<file path="config.mk">
export PLATFORM = ihp-sg13g2
export DESIGN_NAME = axi_csr_regfile
export DESIGN_NICKNAME = d
export VERILOG_FILES = /design/src/rtl/axi_csr_regfile.sv
export SDC_FILE = /design/constraint.sdc
export NUM_CORES = 1
export LEC_CHECK = 0
export BUFFER_PORTS_ARGS = -buffer_cell sg13g2_buf_2
export CAP_MARGIN = 20
export CORE_AREA = 18 18 534 537
export CTS_CLUSTER_DIAMETER = 80
export DETAILED_ROUTE_END_ITERATION = 8
export DIE_AREA = 0 0 552 555
export HOLD_SLACK_MARGIN = 0.03
export PLACE_DENSITY = 0.42
export SLEW_MARGIN = 40
export SYNTH_ARGS = -nofsm -noshare
export SYNTH_HDL_FRONTEND = slang
export SYNTH_SLANG_ARGS = --single-unit
</file>
<file path="constraint.sdc">
create_clock -name clk -period 3.65 [get_ports clk]
set_clock_uncertainty 0.15 [all_clocks]
set_input_delay 0.73 -clock clk [delete_from_list [all_inputs] [get_ports clk]]
set_output_delay 0.73 -clock clk [all_outputs]
set_load 0.01 [all_outputs]
</file>
<file path="src/rtl/axi_csr_regfile.sv">
// axi_csr_regfile
// AXI4-Lite slave register file with per-register access modes
// (RW / RO / WO / W1C), byte-strobe writes, hardware status and event
// inputs, and an interrupt that ORs every W1C bit.
//
// Ports
//   clk, arst_n                      clock, asynchronous active-low reset
//   aw*/w*/b*                        AXI4-Lite write address/data/response
//   ar*/r*                           AXI4-Lite read address/data
//   hw_status [NUM_REGS*DATA_W]      read value of RO registers
//   hw_set    [NUM_REGS*DATA_W]      per-bit set pulses for W1C registers
//   reg_out   [NUM_REGS*DATA_W]      storage contents (RO slices read 0)
//   irq                              OR of all W1C register bits
module axi_csr_regfile #(
   parameter int                         DATA_W      = 32,
   parameter int                         ADDR_W      = 6,
   parameter int                         NUM_REGS    = 16,
   parameter int                         TXN_TIMEOUT = 50,
   parameter logic [2*NUM_REGS-1:0]      REG_ACCESS  = 32'hF0A5_0000,
   parameter logic [NUM_REGS*DATA_W-1:0] RESET_VAL   = '0
) (
   input  logic                         clk,
   input  logic                         arst_n,
   input  logic [ADDR_W-1:0]            awaddr,
   input  logic                         awvalid,
   output logic                         awready,
   input  logic [DATA_W-1:0]            wdata,
   input  logic [DATA_W/8-1:0]          wstrb,
   input  logic                         wvalid,
   output logic                         wready,
   output logic [1:0]                   bresp,
   output logic                         bvalid,
   input  logic                         bready,
   input  logic [ADDR_W-1:0]            araddr,
   input  logic                         arvalid,
   output logic                         arready,
   output logic [DATA_W-1:0]            rdata,
   output logic [1:0]                   rresp,
   output logic                         rvalid,
   input  logic                         rready,
   input  logic [NUM_REGS*DATA_W-1:0]   hw_status,
   input  logic [NUM_REGS*DATA_W-1:0]   hw_set,
   output logic [NUM_REGS*DATA_W-1:0]   reg_out,
   output logic                         irq
);

   localparam int STRB_W = DATA_W / 8;
   localparam int OFS_W  = $clog2(STRB_W);
   localparam int CNT_W  = $clog2(TXN_TIMEOUT + 1);

   localparam logic [1:0] M_RW  = 2'b00;
   localparam logic [1:0] M_RO  = 2'b01;
   localparam logic [1:0] M_WO  = 2'b10;
   localparam logic [1:0] M_W1C = 2'b11;

   localparam logic [1:0] RESP_OKAY   = 2'b00;
   localparam logic [1:0] RESP_SLVERR = 2'b10;
   localparam logic [1:0] RESP_DECERR = 2'b11;

   typedef enum logic [1:0] {W_IDLE, W_WAIT_W, W_WAIT_AW, W_RESP} wstate_e;
   typedef enum logic       {R_IDLE, R_RESP} rstate_e;

   wstate_e             wstate_q, wstate_d;
   rstate_e             rstate_q, rstate_d;
   logic [ADDR_W-1:0]   awaddr_q, awaddr_d;
   logic [DATA_W-1:0]   wdata_q, wdata_d;
   logic [STRB_W-1:0]   wstrb_q, wstrb_d;
   logic [1:0]          bresp_q, bresp_d;
   logic [CNT_W-1:0]    tcnt_q, tcnt_d;
   logic [DATA_W-1:0]   rdata_q, rdata_d;
   logic [1:0]          rresp_q, rresp_d;
   logic [DATA_W-1:0]   regs_q [NUM_REGS];
   logic [DATA_W-1:0]   regs_d [NUM_REGS];

   // Write currently being committed (address/data may come from latches)
   logic                do_wr;
   logic [ADDR_W-1:0]   wr_addr;
   logic [DATA_W-1:0]   wr_data;
   logic [STRB_W-1:0]   wr_strb;
   logic [ADDR_W-1:0]   wr_idx;
   logic [ADDR_W-1:0]   rd_idx;
   logic [1:0]          wr_resp;

   assign wr_idx = wr_addr >> OFS_W;
   assign rd_idx = araddr >> OFS_W;

   assign bvalid = (wstate_q == W_RESP);
   assign bresp  = bresp_q;
   assign rvalid = (rstate_q == R_RESP);
   assign rdata  = rdata_q;
   assign rresp  = rresp_q;

   // Unmatched indices fall through to DECERR
   always_comb begin
      wr_resp = RESP_DECERR;
      for (int i = 0; i < NUM_REGS; i++) begin
         if (wr_idx == ADDR_W'(i)) begin
            wr_resp = (REG_ACCESS[2*i +: 2] == M_RO) ? RESP_SLVERR : RESP_OKAY;
         end
      end
   end

   // Write FSM
   always_comb begin
      wstate_d = wstate_q;
      awaddr_d = awaddr_q;
      wdata_d  = wdata_q;
      wstrb_d  = wstrb_q;
      bresp_d  = bresp_q;
      tcnt_d   = tcnt_q;
      awready  = 1'b0;
      wready   = 1'b0;
      do_wr    = 1'b0;
      wr_addr  = awaddr;
      wr_data  = wdata;
      wr_strb  = wstrb;
      case (wstate_q)
         W_IDLE: begin
            awready = 1'b1;
            wready  = 1'b1;
            if (awvalid && wvalid) begin
               do_wr    = 1'b1;
               wstate_d = W_RESP;
            end else if (awvalid) begin
               awaddr_d = awaddr;
               tcnt_d   = '0;
               wstate_d = W_WAIT_W;
            end else if (wvalid) begin
               wdata_d  = wdata;
               wstrb_d  = wstrb;
               tcnt_d   = '0;
               wstate_d = W_WAIT_AW;
            end
         end
         W_WAIT_W: begin
            wready  = 1'b1;
            wr_addr = awaddr_q;
            if (wvalid) begin
               do_wr    = 1'b1;
               wstate_d = W_RESP;
            end else if (tcnt_q == CNT_W'(TXN_TIMEOUT - 1)) begin
               bresp_d  = RESP_SLVERR;
               wstate_d = W_RESP;
            end else begin
               tcnt_d = tcnt_q + 1'b1;
            end
         end
         W_WAIT_AW: begin
            awready = 1'b1;
            wr_data = wdata_q;
            wr_strb = wstrb_q;
            if (awvalid) begin
               do_wr    = 1'b1;
               wstate_d = W_RESP;
            end else if (tcnt_q == CNT_W'(TXN_TIMEOUT - 1)) begin
               bresp_d  = RESP_SLVERR;
               wstate_d = W_RESP;
            end else begin
               tcnt_d = tcnt_q + 1'b1;
            end
         end
         default: begin
            if (bready) wstate_d = W_IDLE;
         end
      endcase
      if (do_wr) bresp_d = wr_resp;
   end

   // Storage next state; W1C: bit <= (bit & ~sw_clear) | hw_set, so a
   // simultaneous hardware set wins. RO slices are held at zero.
   always_comb begin
      for (int i = 0; i < NUM_REGS; i++) begin
         regs_d[i] = regs_q[i];
         if (REG_ACCESS[2*i +: 2] == M_RO) begin
            regs_d[i] = '0;
         end else begin
            if (do_wr && (wr_idx == ADDR_W'(i))) begin
               for (int b = 0; b < STRB_W; b++) begin
                  if (wr_strb[b]) begin
                     if (REG_ACCESS[2*i +: 2] == M_W1C)
                        regs_d[i][8*b +: 8] = regs_q[i][8*b +: 8] & ~wr_data[8*b +: 8];
                     else
                        regs_d[i][8*b +: 8] = wr_data[8*b +: 8];
                  end
               end
            end
            if (REG_ACCESS[2*i +: 2] == M_W1C)
               regs_d[i] = regs_d[i] | hw_set[i*DATA_W +: DATA_W];
         end
      end
   end

   // Read FSM; reads see pre-write storage because they use regs_q
   always_comb begin
      rstate_d = rstate_q;
      rdata_d  = rdata_q;
      rresp_d  = rresp_q;
      arready  = 1'b0;
      case (rstate_q)
         R_IDLE: begin
            arready = 1'b1;
            if (arvalid) begin
               rstate_d = R_RESP;
               rdata_d  = '0;
               rresp_d  = RESP_DECERR;
               for (int i = 0; i < NUM_REGS; i++) begin
                  if (rd_idx == ADDR_W'(i)) begin
                     case (REG_ACCESS[2*i +: 2])
                        M_RO: begin
                           rdata_d = hw_status[i*DATA_W +: DATA_W];
                           rresp_d = RESP_OKAY;
                        end
                        M_WO: begin
                           rdata_d = '0;
                           rresp_d = RESP_SLVERR;
                        end
                        default: begin
                           rdata_d = regs_q[i];
                           rresp_d = RESP_OKAY;
                        end
                     endcase
                  end
               end
            end
         end
         default: begin
            if (rready) rstate_d = R_IDLE;
         end
      endcase
   end

   always_comb begin
      irq = 1'b0;
      for (int i = 0; i < NUM_REGS; i++) begin
         if (REG_ACCESS[2*i +: 2] == M_W1C) irq = irq | (|regs_q[i]);
      end
   end

   for (genvar g = 0; g < NUM_REGS; g++) begin : g_out
      assign reg_out[g*DATA_W +: DATA_W] = regs_q[g];
   end

   always_ff @(posedge clk or negedge arst_n) begin
      if (!arst_n) begin
         wstate_q <= W_IDLE;
         rstate_q <= R_IDLE;
         awaddr_q <= '0;
         wdata_q  <= '0;
         wstrb_q  <= '0;
         bresp_q  <= RESP_OKAY;
         tcnt_q   <= '0;
         rdata_q  <= '0;
         rresp_q  <= RESP_OKAY;
         for (int i = 0; i < NUM_REGS; i++) begin
            regs_q[i] <= (REG_ACCESS[2*i +: 2] == M_RO) ? '0 : RESET_VAL[i*DATA_W +: DATA_W];
         end
      end else begin
         wstate_q <= wstate_d;
         rstate_q <= rstate_d;
         awaddr_q <= awaddr_d;
         wdata_q  <= wdata_d;
         wstrb_q  <= wstrb_d;
         bresp_q  <= bresp_d;
         tcnt_q   <= tcnt_d;
         rdata_q  <= rdata_d;
         rresp_q  <= rresp_d;
         for (int i = 0; i < NUM_REGS; i++) begin
            regs_q[i] <= regs_d[i];
         end
      end
   end

endmodule

</file>
==> Word-level counts from Yosys, hierarchy flattened <==
Index checks and enable logic that the tools add are counted.
{ "classes": {"addsub": 1, "n_eq_ne": 41, "muxes": 91, "bitwise": 18, "n_reduce_logical": 79} }
{ "ops": {"columns": ["op", "count"], "rows": [
  ["32-bit 2-to-1 mux", 19],
  ["2-bit AND reduction", 50],
  ["2-bit 2-to-1 mux", 43],
  ["8-bit AND", 8],
  ["4-bit equality test (second input constant)", 16],
  ["8-bit 2-to-1 mux", 8],
  ["32-bit bitwise OR", 2],
  ["32-bit OR reduction", 2],
  ["6-bit 2-to-1 mux", 7],
  ["4-bit by 3-bit equality test with 1-bit output (second input constant)", 8],
  ["8-bit inverter", 4],
  ["6-bit one-hot mux with 3 select lines", 1],
  ["4-bit by 2-bit equality test with 1-bit output (second input constant)", 4],
  ["1-bit logical AND", 15],
  ["6-bit zero test", 2],
  ["1-bit 2-to-1 mux", 9],
  ["3-bit inequality test (second input constant)", 3],
  ["4-bit by 1-bit equality test with 1-bit output (second input constant)", 2],
  ["6-bit by 1-bit adder with 6-bit output (second input constant)", 1],
  ["6-bit equality test (second input constant)", 1],
  ["2-bit inequality test (second input constant)", 3],
  ["2-bit one-hot mux with 3 select lines", 1],
  ["3-bit AND reduction", 2],
  ["3-bit nonzero test", 2],
  ["other kinds (13)", 17]
]} }
{ "totals": {"reg_bits": 535, "input_bits": 1079, "out_inout_bits": 554, "wordCells": 289} }

==> Depth between registers and ports, before layout <==
Gate-level depths: netlist of run 1.
{ "logic_depth": {"ltp_word": 20, "ltp_mapped": 10, "depth_no_buf": 5} }

==> Worst setup path after synthesis of run 1 <==
Ideal clock, no wire load.
{ "synth_path": {"kind": "input -> register", "startpoint": "input awaddr[3]", "endpoint": "register regs_q (netlist bit reg_out[224])", "setup_ns": 0.122, "arrival_time_ns": 1.622, "t_required_ns": 3.378, "setup_slack_ns": 1.756, "cell_stages": 8, "n_path_buf": 3, "path_cell_list": "buf_1 -> mux2_1 -> mux2_2 -> a22oi_1 -> buf_4 -> nand2b_1 -> buf_8 -> mux2_1"} }
{ "synth_between": {"elab_chain_cells": 4} }
{ "synth_rtl": {"columns": ["item", "line", "text"], "rows": [
  ["from (decl)", "24", "input logic [ADDR_W-1:0] awaddr,"],
  ["6-bit 2-to-1 mux", "117", "case (wstate_q)"],
  ["4-bit by 3-bit equality test with 1-bit output", "177", "if (do_wr && (wr_idx == ADDR_W'(i))) begin"],
  ["1-bit logical AND", "177", null],
  ["2-bit AND reduction (no source line)", null, null],
  ["to (signal, indexed assignment)", "255", "regs_q[i] <= (REG_ACCESS[2*i +: 2] == M_RO) ? '0 : RESET_VAL[i*DATA_W +: DATA_W];"],
  ["to (signal, indexed assignment)", "268", "regs_q[i] <= regs_d[i];"],
  ["to (decl)", "72", "logic [DATA_W-1:0] regs_q [NUM_REGS];"]
]} }
Every way passes these cells.
A chain may end at the register's enable or synchronous reset.

==> Worst setup path in the final report of run 1 <==
{ "layout_path": {"startpoint": "register regs_q (netlist bit reg_out[500])", "endpoint": "output irq"} }
{ "layout_between": {"elab_chain_cells": 2} }
{ "layout_rtl": {"columns": ["item", "line", "text"], "rows": [
  ["32-bit OR reduction", "235", "if (REG_ACCESS[2*i +: 2] == M_W1C) irq = irq | (|regs_q[i]);"],
  ["1-bit bitwise OR", "235", null],
  ["to (decl)", "44", "output logic irq"]
]} }
Every way passes these cells.

==> results of run 1 <==
-- worst paths after layout --
check                      slack [ns]         start      endpoint  cells after the start
max                              0.64  reg_out[500]           irq                      4
min                              0.14     rdata[25]     rdata[25]                      2
max reg2reg                      1.16   wstate_q[1]  reg_out[426]                      6
min reg2reg                      0.14     rdata[25]     rdata[25]                      2
max in group asynchronous        1.69        arst_n   reg_out[62]                      5
min in group asynchronous        0.71        arst_n  reg_out[488]                      2
-- logic make-up (layout without fill, tap and decap cells) --
logic type                Yosys count  after routing  share of synthesized area
other                               1             66                   0.000150
buffers and inverters             390           1143                     0.0829
and+or+nand+nor                   534            534                      0.101
DFF                               531            531                      0.537
xor gates and xnor gates            2              2                   0.000599
muxes                             542            542                      0.205
AOI/OAI and AO/OA                 341            341                     0.0738
-- final cells by class --
| cell class | count | area, sq um | area share |
|---|---|---|---|
| clock buffer | 107 | 4790 | 0.0820 |
| clock inverter | 14 | 87.1 | 0.00149 |
| inverter | 51 | 281 | 0.00481 |
| multi-input combinational | 1419 | 18400 | 0.316 |
| sequential | 531 | 26000 | 0.445 |
| tie | 66 | 479 | 0.00820 |
| timing repair buffer | 971 | 8340 | 0.143 |
-- power by group through the flow --
| stage | Sequential, W | Combinational (W) | Clock [W] |
|---|---|---|---|
| after floorplan | 0.0116 | 0.00254 | 0 |
| after global placement | 0.0119 | 0.00601 | 0 |
| after detailed placement | 0.0119 | 0.00601 | 0 |
| after CTS | 0.0119 | 0.00601 | 0.00630 |
| after global routing | 0.0120 | 0.00639 | 0.00653 |
| final | 0.0119 | 0.00597 | 0.00634 |
-- worst max-delay path: stages, from the launching register on --
cell	delay [ns]
dfrbpq_1	0.38
nor4_2	0.47
nand4_1	0.50
or4_1	0.28
buf_2	0.14
-- what timing repair did --
action | 4_1_cts | 5_1_grt
setup buffers | 0 | 0
endpoints found under the hold margin | 0 | 0
setup endpoints to repair | 1 | 0
gates resized for setup | 1 | 0
hold buffers | 0 | 0
-- registers in the layout, indices dropped and copies added, names as in the netlist --
register and cells:
awaddr_q 4, bresp 1, rdata 32, reg_out 448
rresp 1, rvalid 1, tcnt_q 6, wdata_q 32
wstate_q 2, wstrb_q 4
-- routing by layer --
layer | track usage | wire length [microns]
Metal2 | 0.192 | 102000
Metal3 | 0.207 | 140000
Metal4 | 0.00256 | 5360
Metal5 | 0.00135 | 1420
-- Yosys cell counts (all sizes together) (22+ instances only) --
cell type	instances	area share
nand2b	80	0.016
nand3	114	0.021
and2	36	0.0067
nand2	54	0.0081
inv	51	0.0058
buf	339	0.077
mux2	537	0.20
o21ai	97	0.018
dfrbpq	531	0.54
a21o	44	0.012
nor4	36	0.0081
a22oi	129	0.029
nor2	102	0.016
nor3	22	0.0047
nor2b	43	0.0081
a21oi	57	0.011
-- stage by stage --
step,instances,total power [W],setup WS [ns]
floorplan,2406,0.0142,1.76
detailed placement,3038,0.0179,0.393
global route,3159,0.0250,0.397
global placement,3038,0.0179,0.373
finish,3159,0.0242,0.643
CTS,3159,0.0242,0.450
==> impl_results.md, run 1 <==
* Yosys reg bits at 531
* Core area at 267000 sq um
* Comb pwr share at 0.247
* Post-synthesis cell count at 2341
* CTS clk-pin slew, worst paths at 0.03 ns
* Worst-skew pair later-pin latency at 0.36 ns
* Pins over their fanout limit at 1
* Sequential power share at 0.491
* Post-Route Setup TNS at 0 ns
* GP Congestion at 0.611
* Well Taps at 0
* PD cells at 414 nW/um^2
* # port buffers at 666
* HPWL after detailed placement at 211000 microns
* Post-synthesis sequential area ratio at 0.537
* Die H at 555 microns
* Initial Utilization at 0.182
* WP data required at 2.77 ns
* Maximum number of pins on one net before global-route repair at 17
* Fmax at 333 MHz
* Sw Share at 0.288
* Clock Sinks at 531
* Worst Path Arrival at 2.13 ns
* Post-synthesis cell area at 48500 sq um
* Longest Clk Path Bufs at 3
* Die ar. at 306000 sq um
* Clock network power share at 0.262
* Routed WL at 249000 microns
* Distinct cells, synth at 38
* Via count of the routed design at 21991
* WL/cell at 78.8 microns
* Root buf cell: buf_16
* Tcrit/Tclk final at 0.824
* Final Util at 0.219
* Hold Path Class: register to register
* Fin crit period at 3.01 ns
* DR iter-0 viols at 1413
* Crit. End Element: output pin
* Worst Tran Pin Value at 1.08 ns
* DRC at 0
* Final ANT Viol Nets at 0
* Internal Pwr Total at 0.0172 W
* Psw at 0.00697 W
* DR pass1 iterations at 5
* Max-slew violation count at 0
* CTS buffer count at 92
* Commonest non-fill, non-tap cells in the layout: buf_2, mux2_1, dfrbpq_1
* Max-cap viol count at 0
* I/O pins at 1633
* Fill cells at 18560
* Max H-tree Level at 4
* CP max FO at 4
* Failing checks: fanout limit
* Rows at 137
* Commonest non-fill, non-tap cell in the layout: buf_2
* Gr usage total at 0.101
* Share of layout cells above drive strength 1 at 0.263
* Layout Area Growth over Synthesis at 20.5%
* Endpoints failing hold at 0
* RSZ-0062 raised after global routing: no
* Worst hold slack at 0.139 ns
* Kind of critical path: register to output pin
* Die W at 552 microns
* Worst VDD drop at 9.79 mV
* Layout Nets at 4211
* Cell area after layout at 58400 sq um
* CTS tree: built
* Area after DPL at 53500 sq um
* Yosys warns at 1
* Crit path launch type: register
* Synthesized area per cell at 20.7 sq um
* Initial antenna violation count at 27
* First-pass GRT wire length at 307000 microns
* Setup violators final at 0
* Diode count at 0
* Grt ovf at 0
* Vias in the first global route at 23011
* Relative slew slack at 0.571
* Top FF cell, synth: dfrbpq_1
* Via density at 6.96
* Outcome: complete, but fails checks
* P_leak at 13400 nW
Power figures use the tool's default switching activity.
==> run 2, diff against run 1 <==
--- a/config.mk
+++ b/config.mk
@@ -5,14 +5,15 @@
 export SDC_FILE = /design/constraint.sdc
 export NUM_CORES = 1
 export LEC_CHECK = 0
+export ABC_AREA = 1
 export BUFFER_PORTS_ARGS = -buffer_cell sg13g2_buf_2
 export CAP_MARGIN = 20
-export CORE_AREA = 18 18 534 537
+export CORE_AREA = 18 18 540 543
 export CTS_CLUSTER_DIAMETER = 80
 export DETAILED_ROUTE_END_ITERATION = 8
-export DIE_AREA = 0 0 552 555
+export DIE_AREA = 0 0 558 561
 export HOLD_SLACK_MARGIN = 0.03
-export PLACE_DENSITY = 0.42
+export PLACE_DENSITY = 0.44
 export SLEW_MARGIN = 40
 export SYNTH_ARGS = -nofsm -noshare
 export SYNTH_HDL_FRONTEND = slang
==> constraint.sdc (replaced) <==
create_clock -name clk -period 3.1 [get_ports clk]
set_clock_uncertainty 0.15 [all_clocks]
set_input_delay 0.62 -clock clk [delete_from_list [all_inputs] [get_ports clk]]
set_output_delay 0.62 -clock clk [all_outputs]
set_load 0.01 [all_outputs]
==> run 2 against run 1 <==
Net effect:
- the flow still finishes with violations (fanout limit)
- critical path depth rose by 1
- global-route usage rose by 0.56 points
- wire length rose by 7.4%
- design area rose by 9.5%
- clock power rose by 17%
- hold slack got worse by 0.0030 ns
==> impl_results.md, run 2 <==
* Commonest non-fill, non-tap cells in the layout: nand2_1, buf_2, dfrbpq_1
* CTS buffer count at 93
* Root buf cell: buf_16
* Yosys warns at 1
* Post-Route Setup TNS at 0 ns
* Vias in the first global route at 30158
* Die ar. at 313000 sq um
* Share of layout cells above drive strength 1 at 0.199
* Worst VDD drop at 23.1 mV
* Die H at 561 microns
* Via count of the routed design at 30036
* Rows at 138
* Fin crit period at 2.76 ns
* Tcrit/Tclk final at 0.891
* First-pass GRT wire length at 341000 microns
* Gr usage total at 0.107
* Cell with the most instances after synthesis: nand2_1
* Layout Area Growth over Synthesis at 19.5%
* Cell area after layout at 64000 sq um
* Register area at 26000 sq um
* Setup violators final at 0
* Worst path max stage delay at 0.73 ns
* Worst Path Arrival at 1.99 ns
* Initial antenna violation count at 21
* Post-synthesis sequential area ratio at 0.486
* Outcome: complete, but fails checks
* Final ANT Viol Nets at 0
* HPWL after detailed placement at 230000 microns
* Area of the multi-input gates at 20500 sq um
* Max-cap viol count at 0
* Top FF cell, synth: dfrbpq_1
* CP max FO at 3
* # port buffers at 666
* Post-synthesis cell count at 3695
* Worst Tran Pin Value at 0.843 ns
* Maximum number of pins on one net before global-route repair at 17
* Hold Path Class: register to register
* DR iter-0 viols at 2122
* Max reg flops at 448
* Max H-tree Level at 4
* I/O pins at 1633
* Post-synthesis cell area at 53600 sq um
* Area after DPL at 59200 sq um
* WL/cell at 56.8 microns
* Pins over their fanout limit at 1
* DRC at 0
* Via density at 6.38
* P_leak at 13300 nW
* Max-slew violation count at 0
* RSZ-0062 raised after global routing: no
* Final Util at 0.235
* Longest Clk Path Bufs at 3
* WP data required at 2.33 ns
* Synth top cells by count: nand2_1, dfrbpq_1, nand4_1
* Well Taps at 0
* Hold_buf cts at 0
* Area leader, netlist: dfrbpq_1
* Endpoints failing hold at 0
* Top post-synthesis cells by area: dfrbpq_1, nand2_1, nand4_1, nand3_1, o21ai_1
* DR pass1 iterations at 5
* Relative slew slack at 0.664
* CTS tree: built
* Metal3 Wirelength at 137000 microns
* PD cells at 502 nW/um^2
* Fmax at 362 MHz
* CTS clk-pin slew, worst paths at 0.03 ns
* Yosys reg bits at 531
* Post-CTS sizing at 0
* Clock Sinks at 531
* Kind of critical path: register to output pin
* Initial Utilization at 0.197
* Die W at 558 microns
* Worst-skew pair later-pin latency at 0.38 ns
* CP top delay family: simple AND/OR/NAND/NOR gates
* Distinct cells, synth at 30
* Crit path launch type: register
* Setup bufs post-CTS at 0
* Slowest-stage cell, CP: nor4_1
* Metal2 WL at 119000 microns
* Grt ovf at 0
* Share of the synthesized area in the top cell type at 0.486
* Failing checks: fanout limit
* Routed WL at 267000 microns
* Diode count at 0
* Metal4 WL at 10800 microns
* Commonest non-fill, non-tap cell in the layout: nand2_1
* Fill cells at 19418
* Crit. End Element: output pin
* Layout Nets at 5755
* Synthesized area per cell at 14.5 sq um
* Worst hold slack at 0.136 ns
* GP Congestion at 0.601
* Core area at 272000 sq um
* CP Buf/Inv Count at 1
* Worst-path cell chain: nor4_1 -> nand4_1 -> nor2_1 -> nand2_1 -> buf_2
[run 2: cell types whose count changed in the layout (fill, tap and decap cells not counted), sizes merged, moves of 161 or more]
cell | before | now
buf | 1078 | 1313
inv | 65 | 332
mux2 | 537 | 1
nand2 | 54 | 1175
nand3 | 114 | 285
nand4 | 9 | 292
o21ai | 97 | 258
[run 2: cell families (layout without fill, tap and decap cells)]
| group | after synthesis | in the layout | share of synthesized area |
|---|---|---|---|
| AOI/OAI and AO/OA | 273 | 273 | 0.0464 |
| xor gates and xnor gates | 4 | 4 | 0.00108 |
| buffers and inverters | 695 | 1645 | 0.131 |
| DFF | 531 | 531 | 0.486 |
| muxes | 1 | 1 | 0.000339 |
| other | 1 | 66 | 0.000136 |
| and+or+nand+nor | 2190 | 2190 | 0.336 |
[run 2: stage by stage]
step	setup WS [ns]	power, W	cells
finish	0.338	0.0321	4710
detailed placement	0.439	0.0247	4581
global placement	0.445	0.0247	4580
global route	0.283	0.0335	4710
CTS	0.362	0.0321	4710
floorplan	1.43	0.0192	3760
[run 2: final cells by class]
type / instances / area share
clock buffer: 104 / 0.0724
inverter: 307 / 0.0274
clock inverter: 25 / 0.00281
sequential: 531 / 0.407
tie: 66 / 0.00749
timing repair buffer: 1209 / 0.163
multi-input combinational: 2468 / 0.321
[run 2: report_power, final]
group	internal [W]	switching, W	total, W
combinational	0.00309	0.00695	0.0100
sequential	0.0129	0.00181	0.0147
clock	0.00482	0.00257	0.00740
[run 2: final timing paths]
check                              from      endpoint  slack (ns)  depth (start not counted)
max reg2reg                 wstate_q[0]    reg_out[3]        0.60                         10
max                        reg_out[462]           irq        0.34                          5
min in group asynchronous        arst_n  reg_out[123]        0.63                          2
min                        reg_out[370]  reg_out[370]        0.14                          2
min reg2reg                reg_out[370]  reg_out[370]        0.14                          2
max in group asynchronous        arst_n   reg_out[56]        1.37                          5
[run 2: tightest hold or removal path: stages (launching register included)]
cell	delay (ns)
dfrbpq_1	0.17
nand2_1	0.04
nand2_1	0.04
[run 2: metal layers]
layer | global-route usage | share of wire
Metal2 | 0.226 | 0.44
Metal3 | 0.198 | 0.51
Metal4 | 0.00599 | 0.041
Metal5 | 0.000537 | 0.0039
==> run 3, diff against run 2 <==
--- a/config.mk
+++ b/config.mk
@@ -8,13 +8,12 @@
 export ABC_AREA = 1
 export BUFFER_PORTS_ARGS = -buffer_cell sg13g2_buf_2
 export CAP_MARGIN = 20
-export CORE_AREA = 18 18 540 543
-export CTS_CLUSTER_DIAMETER = 80
+export CORE_AREA = 24 24 531 534
 export DETAILED_ROUTE_END_ITERATION = 8
-export DIE_AREA = 0 0 558 561
+export DIE_AREA = 0 0 555 558
 export HOLD_SLACK_MARGIN = 0.03
-export PLACE_DENSITY = 0.44
-export SLEW_MARGIN = 40
+export PLACE_DENSITY = 0.45
+export SLEW_MARGIN = 20
 export SYNTH_ARGS = -nofsm -noshare
 export SYNTH_HDL_FRONTEND = slang
 export SYNTH_SLANG_ARGS = --single-unit
==> run 3 against run 2 <==
Net effect:
- the run still ends with fanout limit unresolved
- power shrank 1.1%
- sequential cell count is the same
- setup slack gained 0.081 ns
- global-route usage grew 0.070 points
- sequential share of layout area grew 0.34 points
- core utilization grew 1.2 points
- wire length shrank 0.26%
- non-clock buffer count shrank 14
- design area shrank 0.84%
- die area shrank 1.1%
==> impl_results.md, run 3 (synthesis gave the netlist of run 2 again) <==
* Kind of critical path: register to output pin
* Worst Tran Pin Value at 0.802 ns
* WL/cell at 57.2 microns
* Longest Clk Path Bufs at 3
* GP Congestion at 0.630
* P_leak at 12300 nW
* Worst-skew pair later-pin latency at 0.37 ns
* Placed cell count at 4567
* Comb pwr share at 0.316
* Root buf cell: buf_16
* Tcrit/Tclk final at 0.865
* FF-to-FF End: rdata[17]
* Pins over their fanout limit at 1
* CTS buffer count at 84
* Max H-tree Level at 4
* Clock network power share at 0.223
* Internal Pwr Total at 0.0206 W
* Max reg flops at 448
* Setup violators final at 0
* Commonest non-fill, non-tap cells in the layout: nand2_1, buf_2, dfrbpq_1
* Well Taps at 0
* Register area at 26000 sq um
* Area of the multi-input gates at 20500 sq um
* Core area at 257000 sq um
* Layout Nets at 5732
* Die H at 558 microns
* Via density at 6.47
* Sw Share at 0.353
* Max-slew violation count at 0
* CP max FO at 4
* CTS tree: built
* Initial antenna violation count at 26
* Hold path depth at 2
* DR pass1 iterations at 5
* Share of layout cells above drive strength 1 at 0.192
* Hold Path End: reg_out[338]
* Fill cells at 18210
* Via count of the routed design at 30194
* RSZ-0062 raised after global routing: no
* Worst Path Arrival at 1.91 ns
* Endpoints failing hold at 0
* Gr usage total at 0.108
* Worst VDD drop at 17.9 mV
* Clock Sinks at 531
* Hold_buf cts at 0
* WP data required at 2.33 ns
* PD cells at 501 nW/um^2
* Initial Utilization at 0.209
* Grt ovf at 0
* Max-cap viol count at 0
* Area after DPL at 59000 sq um
* Outcome: complete, but fails checks
* Maximum number of pins on one net before global-route repair at 17
* Reg2reg setup slack at 0.51 ns
* DR iter-0 viols at 2273
* Vias in the first global route at 29931
* DRC at 0
* Fmax at 373 MHz
* Reg2reg path depth at 10
* I/O pins at 1633
* First-pass GRT wire length at 340000 microns
* Rows at 134
* Fin cells at 4665
* Relative slew slack at 0.680
* Cell area after layout at 63500 sq um
* Routed WL at 267000 microns
* Sequential power share at 0.461
* Crit. End Element: output pin
* Fin crit period at 2.68 ns
* Die W at 555 microns
* Pwr Total at 0.0318 W
* # port buffers at 666
* Worst hold slack at 0.133 ns
* Layout Area Growth over Synthesis at 18.5%
* CTS clk-pin slew, worst paths at 0.03 ns
* Crit path launch type: register
* Commonest non-fill, non-tap cell in the layout: nand2_1
* Diode count at 0
* Hold Path Class: register to register
* Failing checks: fanout limit
* Reg2reg start: rvalid
* HPWL after detailed placement at 230000 microns
* Post-Route Setup TNS at 0 ns
* Psw at 0.0112 W
* Worst Min Path Start: reg_out[338]
* Die ar. at 310000 sq um
* Final ANT Viol Nets at 0
run 3: worst max-delay path by stage:
stage                 startpoint         to  depth (start not counted)
detailed placement       arvalid  rdata[16]                         11
global placement         arvalid  rdata[31]                         10
global route              rvalid  rdata[17]                         10
finish              reg_out[508]        irq                          5
floorplan              araddr[2]  rdata[16]                         12
CTS                 reg_out[507]        irq                          5
run 3: layout make-up:
cell class / count / area share
clock buffer: 98 / 0.0701
inverter: 307 / 0.0277
multi-input combinational: 2468 / 0.324
sequential: 531 / 0.410
tie: 66 / 0.00755
timing repair buffer: 1195 / 0.161
run 3: metal layers:
metal | wire [microns] | part of all wire | GRT usage | up-vias
Metal3 | 138000 | 0.52 | 0.202 | 1023
Metal5 | 1020 | 0.0038 | 0 | -
Metal4 | 9510 | 0.036 | 0.00372 | 106
Metal1 | - | - | - | 14141
Metal2 | 118000 | 0.44 | 0.227 | 14924
run 3: power by group through the flow:
| stage | logic (W) | clock network (W) | registers (W) |
|---|---|---|---|
| 2_1_floorplan | 0.00490 | 0 | 0.0143 |
| 3_5_place_dp | 0.00999 | 0 | 0.0147 |
| 6_report | 0.0100 | 0.00708 | 0.0147 |
| 5_1_grt | 0.0109 | 0.00733 | 0.0148 |
| 3_3_place_gp | 0.00995 | 0 | 0.0147 |
| 4_1_cts | 0.0100 | 0.00707 | 0.0146 |
run 3: critical path: stages, from the launching register on:
cell and delay, ns:
dfrbpq_1 0.24, nor4_2 0.37, nand4_1 0.53, nor2_1 0.14, nand2_1 0.14, buf_2 0.12
run 3: what timing repair did:
| action | in CTS | in global routing |
|---|---|---|
| setup buffers | 0 | 0 |
| endpoints found under the hold margin | 0 | 0 |
| resized for setup | 1 | 0 |
| setup endpoints to repair | 1 | 0 |
run 3: metrics by stage:
step / setup WS, ns / util
finish: 0.420 / 0.247
global route: 0.109 / 0.247
CTS: 0.294 / 0.247
detailed placement: 0.202 / 0.230
global placement: 0.212 / 0.230
floorplan: 1.43 / -
